--- src/rtl/wb_decode_pkg.sv ---
// Shared types and helpers for the writeback write sequencer: FSM state encoding
// and the address range check used by the sequencer and its decoder.
package wb_decode_pkg;

   typedef enum logic {
      IDLE   = 1'b0,
      REPLAY = 1'b1
   } state_t;

   function automatic logic in_range(input logic [31:0] addr, input int unsigned num_out);
      return addr < num_out;
   endfunction

endpackage

--- src/rtl/onehot_decode.sv ---
// Combinational enable-gated address to one-hot decoder; output is all zero when
// disabled or when the address lies outside the NUM_OUT decoded lines.
module onehot_decode
   import wb_decode_pkg::*;
#(
   parameter int unsigned ADDR_W  = 4,
   parameter int unsigned NUM_OUT = 2**ADDR_W
) (
   input  logic               en,
   input  logic [ADDR_W-1:0]  addr,
   output logic [NUM_OUT-1:0] onehot
);

   always_comb begin
      onehot = '0;
      if (en && in_range(32'(addr), NUM_OUT)) begin
         for (int unsigned i = 0; i < NUM_OUT; i++) begin
            onehot[i] = (32'(addr) == i);
         end
      end
   end

endmodule

--- src/rtl/wb_write_sequencer.sv ---
// Serialises up to two register-file write requests into registered one-hot enables
// for a single write port. Optional collision counter enabled by WB_COLL_CNT_EN.
module wb_write_sequencer
   import wb_decode_pkg::*;
#(
   parameter int unsigned ADDR_W  = 4,
   parameter int unsigned NUM_OUT = 2**ADDR_W
`ifdef WB_COLL_CNT_EN
   ,
   parameter int unsigned CNT_W   = 8
`endif
) (
   input  logic               clk,
   input  logic               reset,
   input  logic               ENABLE,
   input  logic               in_valid,
   output logic               in_ready,
   input  logic               wr_en0,
   input  logic [ADDR_W-1:0]  wr_addr0,
   input  logic               wr_en1,
   input  logic [ADDR_W-1:0]  wr_addr1,
   output logic [NUM_OUT-1:0] we_onehot,
   output logic               we_valid,
   output logic               we_src,
   output logic               collision,
   output logic               oor,
   output logic               coll_sticky,
   input  logic               clr_sticky
`ifdef WB_COLL_CNT_EN
   ,
   output logic [CNT_W-1:0]   coll_count
`endif
);

   state_t              state_q, state_d;
   logic [ADDR_W-1:0]   addr1_q, addr1_d;
   logic                dec_en, dec_src, collision_d, oor_d;
   logic [ADDR_W-1:0]   dec_addr;
   logic [NUM_OUT-1:0]  dec_onehot;
   logic                v0, v1, accept;

   assign in_ready = ENABLE & (state_q == IDLE);
   assign accept   = in_valid & in_ready;
   assign v0       = wr_en0 & in_range(32'(wr_addr0), NUM_OUT);
   assign v1       = wr_en1 & in_range(32'(wr_addr1), NUM_OUT);

   // ENABLE low leaves state and latched addr1 untouched and issues nothing.
   always_comb begin
      state_d     = state_q;
      addr1_d     = addr1_q;
      dec_en      = 1'b0;
      dec_addr    = wr_addr0;
      dec_src     = 1'b0;
      collision_d = 1'b0;
      oor_d       = 1'b0;
      if (ENABLE) begin
         case (state_q)
            IDLE: begin
               if (accept) begin
                  oor_d = (wr_en0 & ~v0) | (wr_en1 & ~v1);
                  if (v0) begin
                     dec_en = 1'b1;
                     if (v1) begin
                        if (wr_addr0 == wr_addr1) begin
                           collision_d = 1'b1;
                        end else begin
                           addr1_d = wr_addr1;
                           state_d = REPLAY;
                        end
                     end
                  end else if (v1) begin
                     dec_en   = 1'b1;
                     dec_addr = wr_addr1;
                     dec_src  = 1'b1;
                  end
               end
            end
            REPLAY: begin
               dec_en   = 1'b1;
               dec_addr = addr1_q;
               dec_src  = 1'b1;
               state_d  = IDLE;
            end
            default: state_d = IDLE;
         endcase
      end
   end

   onehot_decode #(
      .ADDR_W  (ADDR_W),
      .NUM_OUT (NUM_OUT)
   ) u_decode (
      .en     (dec_en),
      .addr   (dec_addr),
      .onehot (dec_onehot)
   );

   always_ff @(posedge clk or posedge reset) begin
      if (reset) begin
         state_q     <= IDLE;
         addr1_q     <= '0;
         we_onehot   <= '0;
         we_valid    <= 1'b0;
         we_src      <= 1'b0;
         collision   <= 1'b0;
         oor         <= 1'b0;
         coll_sticky <= 1'b0;
      end else begin
         state_q     <= state_d;
         addr1_q     <= addr1_d;
         we_onehot   <= dec_onehot;
         we_valid    <= dec_en;
         we_src      <= dec_src;
         collision   <= collision_d;
         oor         <= oor_d;
         if (collision_d) begin
            coll_sticky <= 1'b1;
         end else if (clr_sticky) begin
            coll_sticky <= 1'b0;
         end
      end
   end

`ifdef WB_COLL_CNT_EN
   always_ff @(posedge clk or posedge reset) begin
      if (reset) begin
         coll_count <= '0;
      end else if (collision_d && (coll_count != '1)) begin
         coll_count <= coll_count + 1'b1;
      end
   end
`endif

endmodule

--- config.mk ---
export PLATFORM = asap7
export DESIGN_NAME = wb_write_sequencer
export DESIGN_NICKNAME = d
export VERILOG_FILES = /design/src/rtl/wb_decode_pkg.sv /design/src/rtl/onehot_decode.sv /design/src/rtl/wb_write_sequencer.sv
export SDC_FILE = /design/constraint.sdc
export NUM_CORES = 1
export LEC_CHECK = 0
export ABC_AREA = 1
export BUFFER_PORTS_ARGS = -buffer_cell BUFx2_ASAP7_75t_R
export CORE_ASPECT_RATIO = 0.8
export CORE_UTILIZATION = 50
export CORNER = TC
export CTS_CLUSTER_SIZE = 14
export DETAILED_ROUTE_END_ITERATION = 8
export PLACE_DENSITY = 0.83
export SLEW_MARGIN = 20
export SYNTH_ARGS = -nofsm -noshare
export SYNTH_HDL_FRONTEND = slang
export SYNTH_SLANG_ARGS = --single-unit
--- constraint.sdc ---
# times in ps, capacitances in fF
create_clock -name clk -period 610 [get_ports clk]
set_clock_uncertainty 20 [all_clocks]
set_input_delay 91.5 -clock clk [delete_from_list [all_inputs] [get_ports clk]]
set_output_delay 91.5 -clock clk [all_outputs]
set_load 0.5 [all_outputs]
Word-level counts from Yosys, hierarchy flattened. Cells that the tools add are included.

Equal/unequal tests: 16. Mux-type cells: 28. Bitwise logic cells: 4. Reduce and logical (&&, ||, !) cells: 3.

Operators by type and width (count): 4-bit equality test, second input constant (8); 1-bit 2-to-1 mux (19); 4-bit by 3-bit equality test with 1-bit output, second input constant (4); 16-bit 2-to-1 mux (1); 4-bit 2-to-1 mux (4); 4-bit by 2-bit equality test with 1-bit output, second input constant (2); 4-bit one-hot mux with 2 select lines (1); 1-bit one-hot mux with 2 select lines (3); 6-bit AND reduction (1); 4-bit by 1-bit equality test with 1-bit output, second input constant (1); 4-bit equality test (1); 4-bit zero test (1); 1-bit AND (2); 1-bit NOT (2); 2-bit nonzero test (1).

Register bits: 25. Bits of input ports: 15. Output and inout port bits: 22. Word-level logic and storage cells: 58.

Logic depth before layout (Yosys ltp). Gate-level depths: netlist of the first run.

Word-level depth: 8. Gate-level depth with buffers: 9. Depth with buffers taken out: 8.

By module. Synthesis of the first run repeated with hierarchy kept, for this count alone.

Cells, all modules: 142. Area, all modules: 20.747 µm².

Modules (own cells, without submodules): wb_write_sequencer (instances 1, cells each 113, area an instance 17.438 µm², sequential area each 9.477 µm²); onehot_decode (instances 1, cells each 29, area an instance 3.310 µm², sequential area each 0.000 µm²).

Worst setup path before layout of the first run. No wires, ideal clock.

Kind: flip-flop to flip-flop. Start: reg state_q. End: reg we_onehot[0]. Setup time: 24.5 ps. Arrival time: 244.9 ps. Data required time: 565.5 ps. Slack: 320.7 ps. Cell stages (with the launch flop): 10. Buffers on the path: 1. Clock period less this slack: 289.3 ps. Cells stage by stage: DFFASRHQNx1 BUFx12f INVx5 AOI21x1 NOR2x2 INVx4 OAI21x1 INVx2 NAND2x1 NOR2x1.

Longest elaborated chain between the ends: 8. Elaborated cells between the ends (all ways): 11. Classes of those cells: mux (7); bitwise (3); reduce/logical (1).

RTL lines: start, declared (RTL line wb_write_sequencer.sv:35) `state_t state_q, state_d;`; start signal, assigned (RTL line wb_write_sequencer.sv:109) `state_q <= state_d;`; 1-bit NOT; 1-bit AND (RTL line wb_write_sequencer.sv:42) `assign in_ready = ENABLE & (state_q == IDLE);`; 1-bit AND (RTL line wb_write_sequencer.sv:43) `assign accept = in_valid & in_ready;`; 4-bit 2-to-1 mux (RTL line wb_write_sequencer.sv:59) `if (accept) begin`; 4-bit one-hot mux with 2 select lines (RTL line wb_write_sequencer.sv:57) `case (state_q)`; 4-bit 2-to-1 mux (RTL line wb_write_sequencer.sv:56) `if (ENABLE) begin`; 4-bit zero test (RTL line onehot_decode.sv:18) `onehot[i] = (32'(addr) == i);`; 16-bit 2-to-1 mux (*) (RTL line onehot_decode.sv:16) `if (en && in_range(32'(addr), NUM_OUT)) begin`; via dec_onehot[0] (RTL line wb_write_sequencer.sv:39) `logic [NUM_OUT-1:0] dec_onehot;`; end signal, assigned (RTL line wb_write_sequencer.sv:111) `we_onehot <= dec_onehot;`; end, declared (RTL line wb_write_sequencer.sv:22) `output logic [NUM_OUT-1:0] we_onehot,`.

The timed path passes the listed nets; every way through them passes the cells marked *. A chain may end at the register's enable or synchronous reset.

Final worst setup path of the first run.
Start: reg state_q. End: reg we_onehot[8].

Longest elaborated chain between the ends: 8. Elaborated cells between the ends (all ways): 11. Classes of those cells: eq/ne (1); mux (7); bitwise (3).

RTL lines (RTL line): 1-bit NOT; 1-bit AND (wb_write_sequencer.sv:42); 1-bit AND (wb_write_sequencer.sv:43); 4-bit 2-to-1 mux (wb_write_sequencer.sv:59); 4-bit one-hot mux with 2 select lines (wb_write_sequencer.sv:57); 4-bit 2-to-1 mux (wb_write_sequencer.sv:56); 4-bit equality test (onehot_decode.sv:18); 16-bit 2-to-1 mux (*) (onehot_decode.sv:16); via dec_onehot[8] (wb_write_sequencer.sv:39).

Marked as above.

==> reports/qor.yml, run 1 <==
vias: 1193
syn_inst: 135
rsz0062_at_grt: "false"
design_power_total_mw: 0.0797
yosysUniqueCellTypes: 18
dpl.cell_count: 230
row_count: 19
worstSetupPathType: "register to register"
synthToLayoutAreaGrowth_pct: 25.6
gp_congestion: 0.472
track_usage_pct: 6.04
outcome: "completed"
worstPathArrival_ps: 356
start_kind: "register"
dp_hpwl_um: 261
synthXorXnorAreaFrac_pct: 3.42
m4WireLength_um: 28
fillCellCount: 195
critPathMaxFanout: 10
wl_m2_um: 112
cts.clk_slew.worst_paths_ps: 40
routed_via_density: 5.10
p_leak_nw: 14.6
powerDensity_nw_per_um2: 3390
setup_ws_ps: 265
dpl_cell_area_sq_um: 23.1
cts_setup_buffers: 0
clock-sinks: 25
max_freq_mhz: 2900
core-area_sq_um: 34.9
finalCritPeriodShare_pct: 56.6
synth_fa_ha_area_share_pct: 0
r2r_end: "we_onehot[8]"
antenna_cells: 0
yosys_register_bits: 25
required_ps: 621
die-area_sq_um: 66.1
grt_pass1_wl_um: 516
ys_seq_area_share_pct: 50.6
multi_input_area_sq_um: 7.16
drcViolationCount: 0
yosysWarningCount: 1
synth_area_sq_um: 18.7
setup_tns_ps: 0
port_buffers: 35
synth_comb_area_leader: "simple AND/OR/NAND/NOR gates"
die_h_um: 7.47
htree_levels: 1
numCtsBuffers: 3
start_util_pct: 53.7
synth_area_per_cell_sq_um: 0.139
max_slew_margin_pct: 36.4
grt_max_degree: 26
wl_m3_um: 149
synth_compound_area_share_pct: 14.4
die_x_um: 8.84
hold_depth: 2
clk_latency_ps: 49
synth_top_area_cell: "DFFASRHQNx1"
reg2reg_depth: 8
nets: 212
rrSetupSlack_ps: 265
worstSetupEndpointType: "register"
finish.utilization_pct: 67.4
final.min_clock_period_ps: 345
fin_area_sq_um: 23.5
hold_end: "coll_sticky"
final_cells: 234
cts_hold_buf: 0
cts_buffer_depth: 2
seqCellArea_sq_um: 9.48
setup_viol: 0
grt_pass1_vias: 1230
maxCapViolations: 0
grt_overflow: 0
pre_cts_ws_ps: 270
yosysTopAreaCellShare_pct: 50.6
drtIter0Drc: 21
hold_slack_ps: 22.6
irDropWorstVdd_uv: 1100
hp-start: "clr_sticky"
root_buffer: "BUFx2"
pin_count: 37
final-max-slew-violation-count: 0
hold_viol: 0
tightest_slew_ps: 204
cts_tree: "done"
post_drt_wl_per_cell_um: 1.31
cts-resized-gates: 0
drive_above_1_share_pct: 26.5
synth_area_leaders: "DFFASRHQNx1, NAND2x1, OAI21x1, NOR2x1, INVx1"
hp-class: "input pin to register"
r2r-start: "state_q"
drtPass1Iterations: 2
yosys.area_share.simple_pct: 20.4
drt.antenna.violating_nets: 0
totalWireLength_um: 306
-- cells in the mapped netlist --
cell	count
AO21x1	2
INVx4	1
DFFASRHQNx1	25
NOR2x1	19
TIELOx1	1
INVx1	30
AND3x1	1
BUFx12f	1
TIEHIx1	1
NOR2x2	1
XNOR2x2	4
AOI21x1	3
OAI21x1	16
BUFx2	1
INVx5	1
INVx2	3
OA21x2	3
NAND2x1	22
-- report_power, final --
group / total [mW] / internal [mW] / leakage [nW] / switching, mW
combinational: 0.0185 / 0.00666 / 10.4 / 0.0119
sequential: 0.0350 / 0.0327 / 3.69 / 0.00231
clock: 0.0261 / 0.0120 / 0.512 / 0.0142
-- layout by cell type (no fill, tap or decap) --
| master | synthesis | layout |
|---|---|---|
| NAND2x1 | 22 | 22 |
| OA21x2 | 3 | 3 |
| BUFx10 | 0 | 1 |
| DFFASRHQNx1 | 25 | 25 |
| AND3x1 | 1 | 1 |
| INVx1 | 30 | 30 |
| AOI21x1 | 3 | 3 |
| TIELOx1 | 1 | 1 |
| INVx4 | 1 | 1 |
| AO21x1 | 2 | 2 |
| INVx2 | 3 | 3 |
| OAI21x1 | 16 | 16 |
| INVx5 | 1 | 1 |
| TIEHIx1 | 1 | 25 |
| XNOR2x2 | 4 | 4 |
| NOR2x1 | 19 | 19 |
| NOR2x2 | 1 | 1 |
| BUFx2 | 1 | 38 |
-- per-layer routing --
layer  up-vias  part of all wire (%)  GRT usage (%)
M1         486                     -              -
M2         624                    37           11.8
M3          60                    49           12.7
M4          23                   9.2           2.70
M5           0                   5.2           2.33
M6           0                     0              0
M7           -                     0              0
-- kinds of logic (layout without fill, tap and decap cells) --
| family | count (synthesis) | after routing |
|---|---|---|
| simple gates | 43 | 43 |
| compound gates | 24 | 24 |
| other cells | 2 | 26 |
| xor+xnor | 4 | 4 |
| flops | 25 | 25 |
| buf+inv | 37 | 74 |
-- critical path, stage by stage, from the launching register on --
cell,delay [ps]
DFFASRHQNx1,113
INVx5,20
AOI21x1,46
NOR2x2,36
INVx4,16
OAI21x1,19
INVx2,16
NAND2x1,22
NOR2x1,17
-- registers in the layout (all words and copies together), names as in the netlist --
signal and count:
we_src 1, addr1_q 4, we_valid 1, collision 1
we_onehot 16, coll_sticky 1, state_q 1
-- cell type report --
class,instances,area share (%)
Tie cell,26,4.83
Inverter,35,7.13
Multi-Input combinational cell,71,30.4
Tap cell,38,4.71
Timing Repair Buffer,35,10.8
Clock buffer,4,1.80
Sequential cell,25,40.3
-- how the worst max path moves through the flow --
stage	startpoint	endpoint	slack (ps)	cells after the start
floorplan	state_q	we_onehot[0]	321	9
global placement	state_q	we_onehot[0]	278	8
detailed placement	state_q	we_onehot[4]	270	8
CTS	state_q	we_onehot[8]	266	8
global route	state_q	we_onehot[4]	252	8
finish	state_q	we_onehot[8]	265	8
(Power assumes the default switching activity.)
==> inputs of run 2 (changes only) <==
==> constraint.sdc (replaced) <==
# times in ps, capacitances in fF
create_clock -name clk -period 360 [get_ports clk]
set_clock_uncertainty 20 [all_clocks]
set_input_delay 54 -clock clk [delete_from_list [all_inputs] [get_ports clk]]
set_output_delay 54 -clock clk [all_outputs]
set_load 0.5 [all_outputs]
==> reports/qor.yml, run 2 (synthesized netlist as in run 1, its figures left out) <==
final_cell_mix: "BUFx2, INVx1, DFFASRHQNx1, TIEHIx1, NAND2x1"
m4WireLength_um: 28
crit_family: "flip-flops"
setup_ws_ps: 60.0
cts_buffer_depth: 2
critical_path_depth: 8
die_h_um: 7.47
drt.antenna.violating_nets: 0
cts-resized-gates: 0
hp-class: "input pin to register"
dpl_cell_area_sq_um: 23.2
cp.buffers_inverters: 3
highest_layer: "M5"
nets: 215
grt_pass1_vias: 1198
routed_via_density: 5.12
worstPathArrival_ps: 312
htree_levels: 1
vias: 1213
drtPass1Iterations: 3
track_usage_pct: 5.78
drcViolationCount: 0
largestRegisters: "we_onehot: 16 flops, addr1_q: 4 flops"
largest_reg_flops: 16
grt_pass1_wl_um: 501
die_x_um: 8.84
largest_register: "we_onehot"
final-max-slew-violation-count: 0
port_buffers: 35
post_drt_wl_per_cell_um: 1.23
cts_tree: "done"
crit_end: "we_onehot[1]"
totalWireLength_um: 292
finalCritPeriodShare_pct: 83.3
powerDensity_nw_per_um2: 5320
synthToLayoutAreaGrowth_pct: 26.2
grt_overflow: 0
critPathMaxFanout: 6
crit_slowest_cell: "DFFASRHQNx1"
wl_m3_um: 148
antenna_cells: 0
design_power_total_mw: 0.126
hold_slack_ps: 2.43
final.min_clock_period_ps: 300
clock-sinks: 25
wl_m2_um: 100
path_cells: "INVx5 -> AOI21x1 -> NOR2x2 -> INVx4 -> OAI21x1 -> INVx2 -> NAND2x1 -> NOR2x1"
max_slew_margin_pct: 34.7
maxCapViolations: 0
gp_congestion: 0.479
tightest_slew_ps: 209
pre_cts_ws_ps: 64.5
rrSetupSlack_ps: 60
hold_viol: 0
final_cells: 237
die-area_sq_um: 66.1
cts_setup_buffers: 0
irDropWorstVdd_uv: 2430
core-area_sq_um: 34.9
worstSetupPathType: "register to register"
cpPeakStageDelay_ps: 80
setup_tns_ps: 0
r2r-start: "state_q"
root_buffer: "BUFx2"
pin_count: 37
required_ps: 372
start_util_pct: 53.7
worstSetupEndpointType: "register"
clk_latency_ps: 50
p_leak_nw: 14.7
outcome: "completed"
numCtsBuffers: 3
r2r_end: "we_onehot[1]"
dpl.cell_count: 231
rsz0062_at_grt: "false"
finish.utilization_pct: 67.8
reg2reg_depth: 8
max_freq_mhz: 3330
crit_start: "state_q"
drive_above_1_share_pct: 27.6
row_count: 19
cts.clk_slew.worst_paths_ps: 43
drtIter0Drc: 28
dp_hpwl_um: 249
fillCellCount: 188
grt_max_degree: 26
final_common_cell: "BUFx2"
start_kind: "register"
setup_viol: 0
fin_area_sq_um: 23.6
[run 2: tightest hold or removal path, stage by stage]
cell	delay (ps)
BUFx2	20
OAI21x1	12
INVx1	8
[run 2: worst min path at each step]
stage | start | end | slack [ps] | cells after the start
after floorplan | clr_sticky | coll_sticky | 31 | 1
after global placement | addr1_q[0] | addr1_q[0] | 36 | 1
after detailed placement | addr1_q[2] | addr1_q[2] | 36 | 1
after CTS | ENABLE | we_valid | 2 | 3
after global routing | wr_addr1[3] | addr1_q[3] | 1 | 3
final | ENABLE | we_valid | 2 | 3
[run 2: repair_timing]
| item | in CTS | in global routing |
|---|---|---|
| endpoints found under the setup margin | 0 | 0 |
| hold buffers | 2 | 0 |
| endpoints found under the hold margin | 1 | 0 |
[run 2: cell type report]
cell class / instances / area, sq um / area share [%]
flip-flops and latches: 25 / 9.48 / 40.1
multi-input cells: 71 / 7.16 / 30.3
repair buffers: 38 / 2.78 / 11.8
inverters: 35 / 1.68 / 7.09
tie cells: 26 / 1.14 / 4.81
well taps: 38 / 1.11 / 4.69
clock buffers: 3 / 0.219 / 0.925
clock inverters: 1 / 0.0875 / 0.370
[run 2: per-layer routing]
metal	global-route usage, %	vias to the layer above
M7	0	-
M6	0	0
M5	1.68	0
M4	3.20	20
M3	12.5	60
M2	10.8	641
M1	-	492
[run 2: report_power, final]
part           leakage, nW  total (mW)  switching [mW]  internal [mW]
Clock                0.307      0.0349          0.0249         0.0101
Sequential            3.69      0.0586         0.00323         0.0554
Combinational         10.7      0.0324          0.0206         0.0117
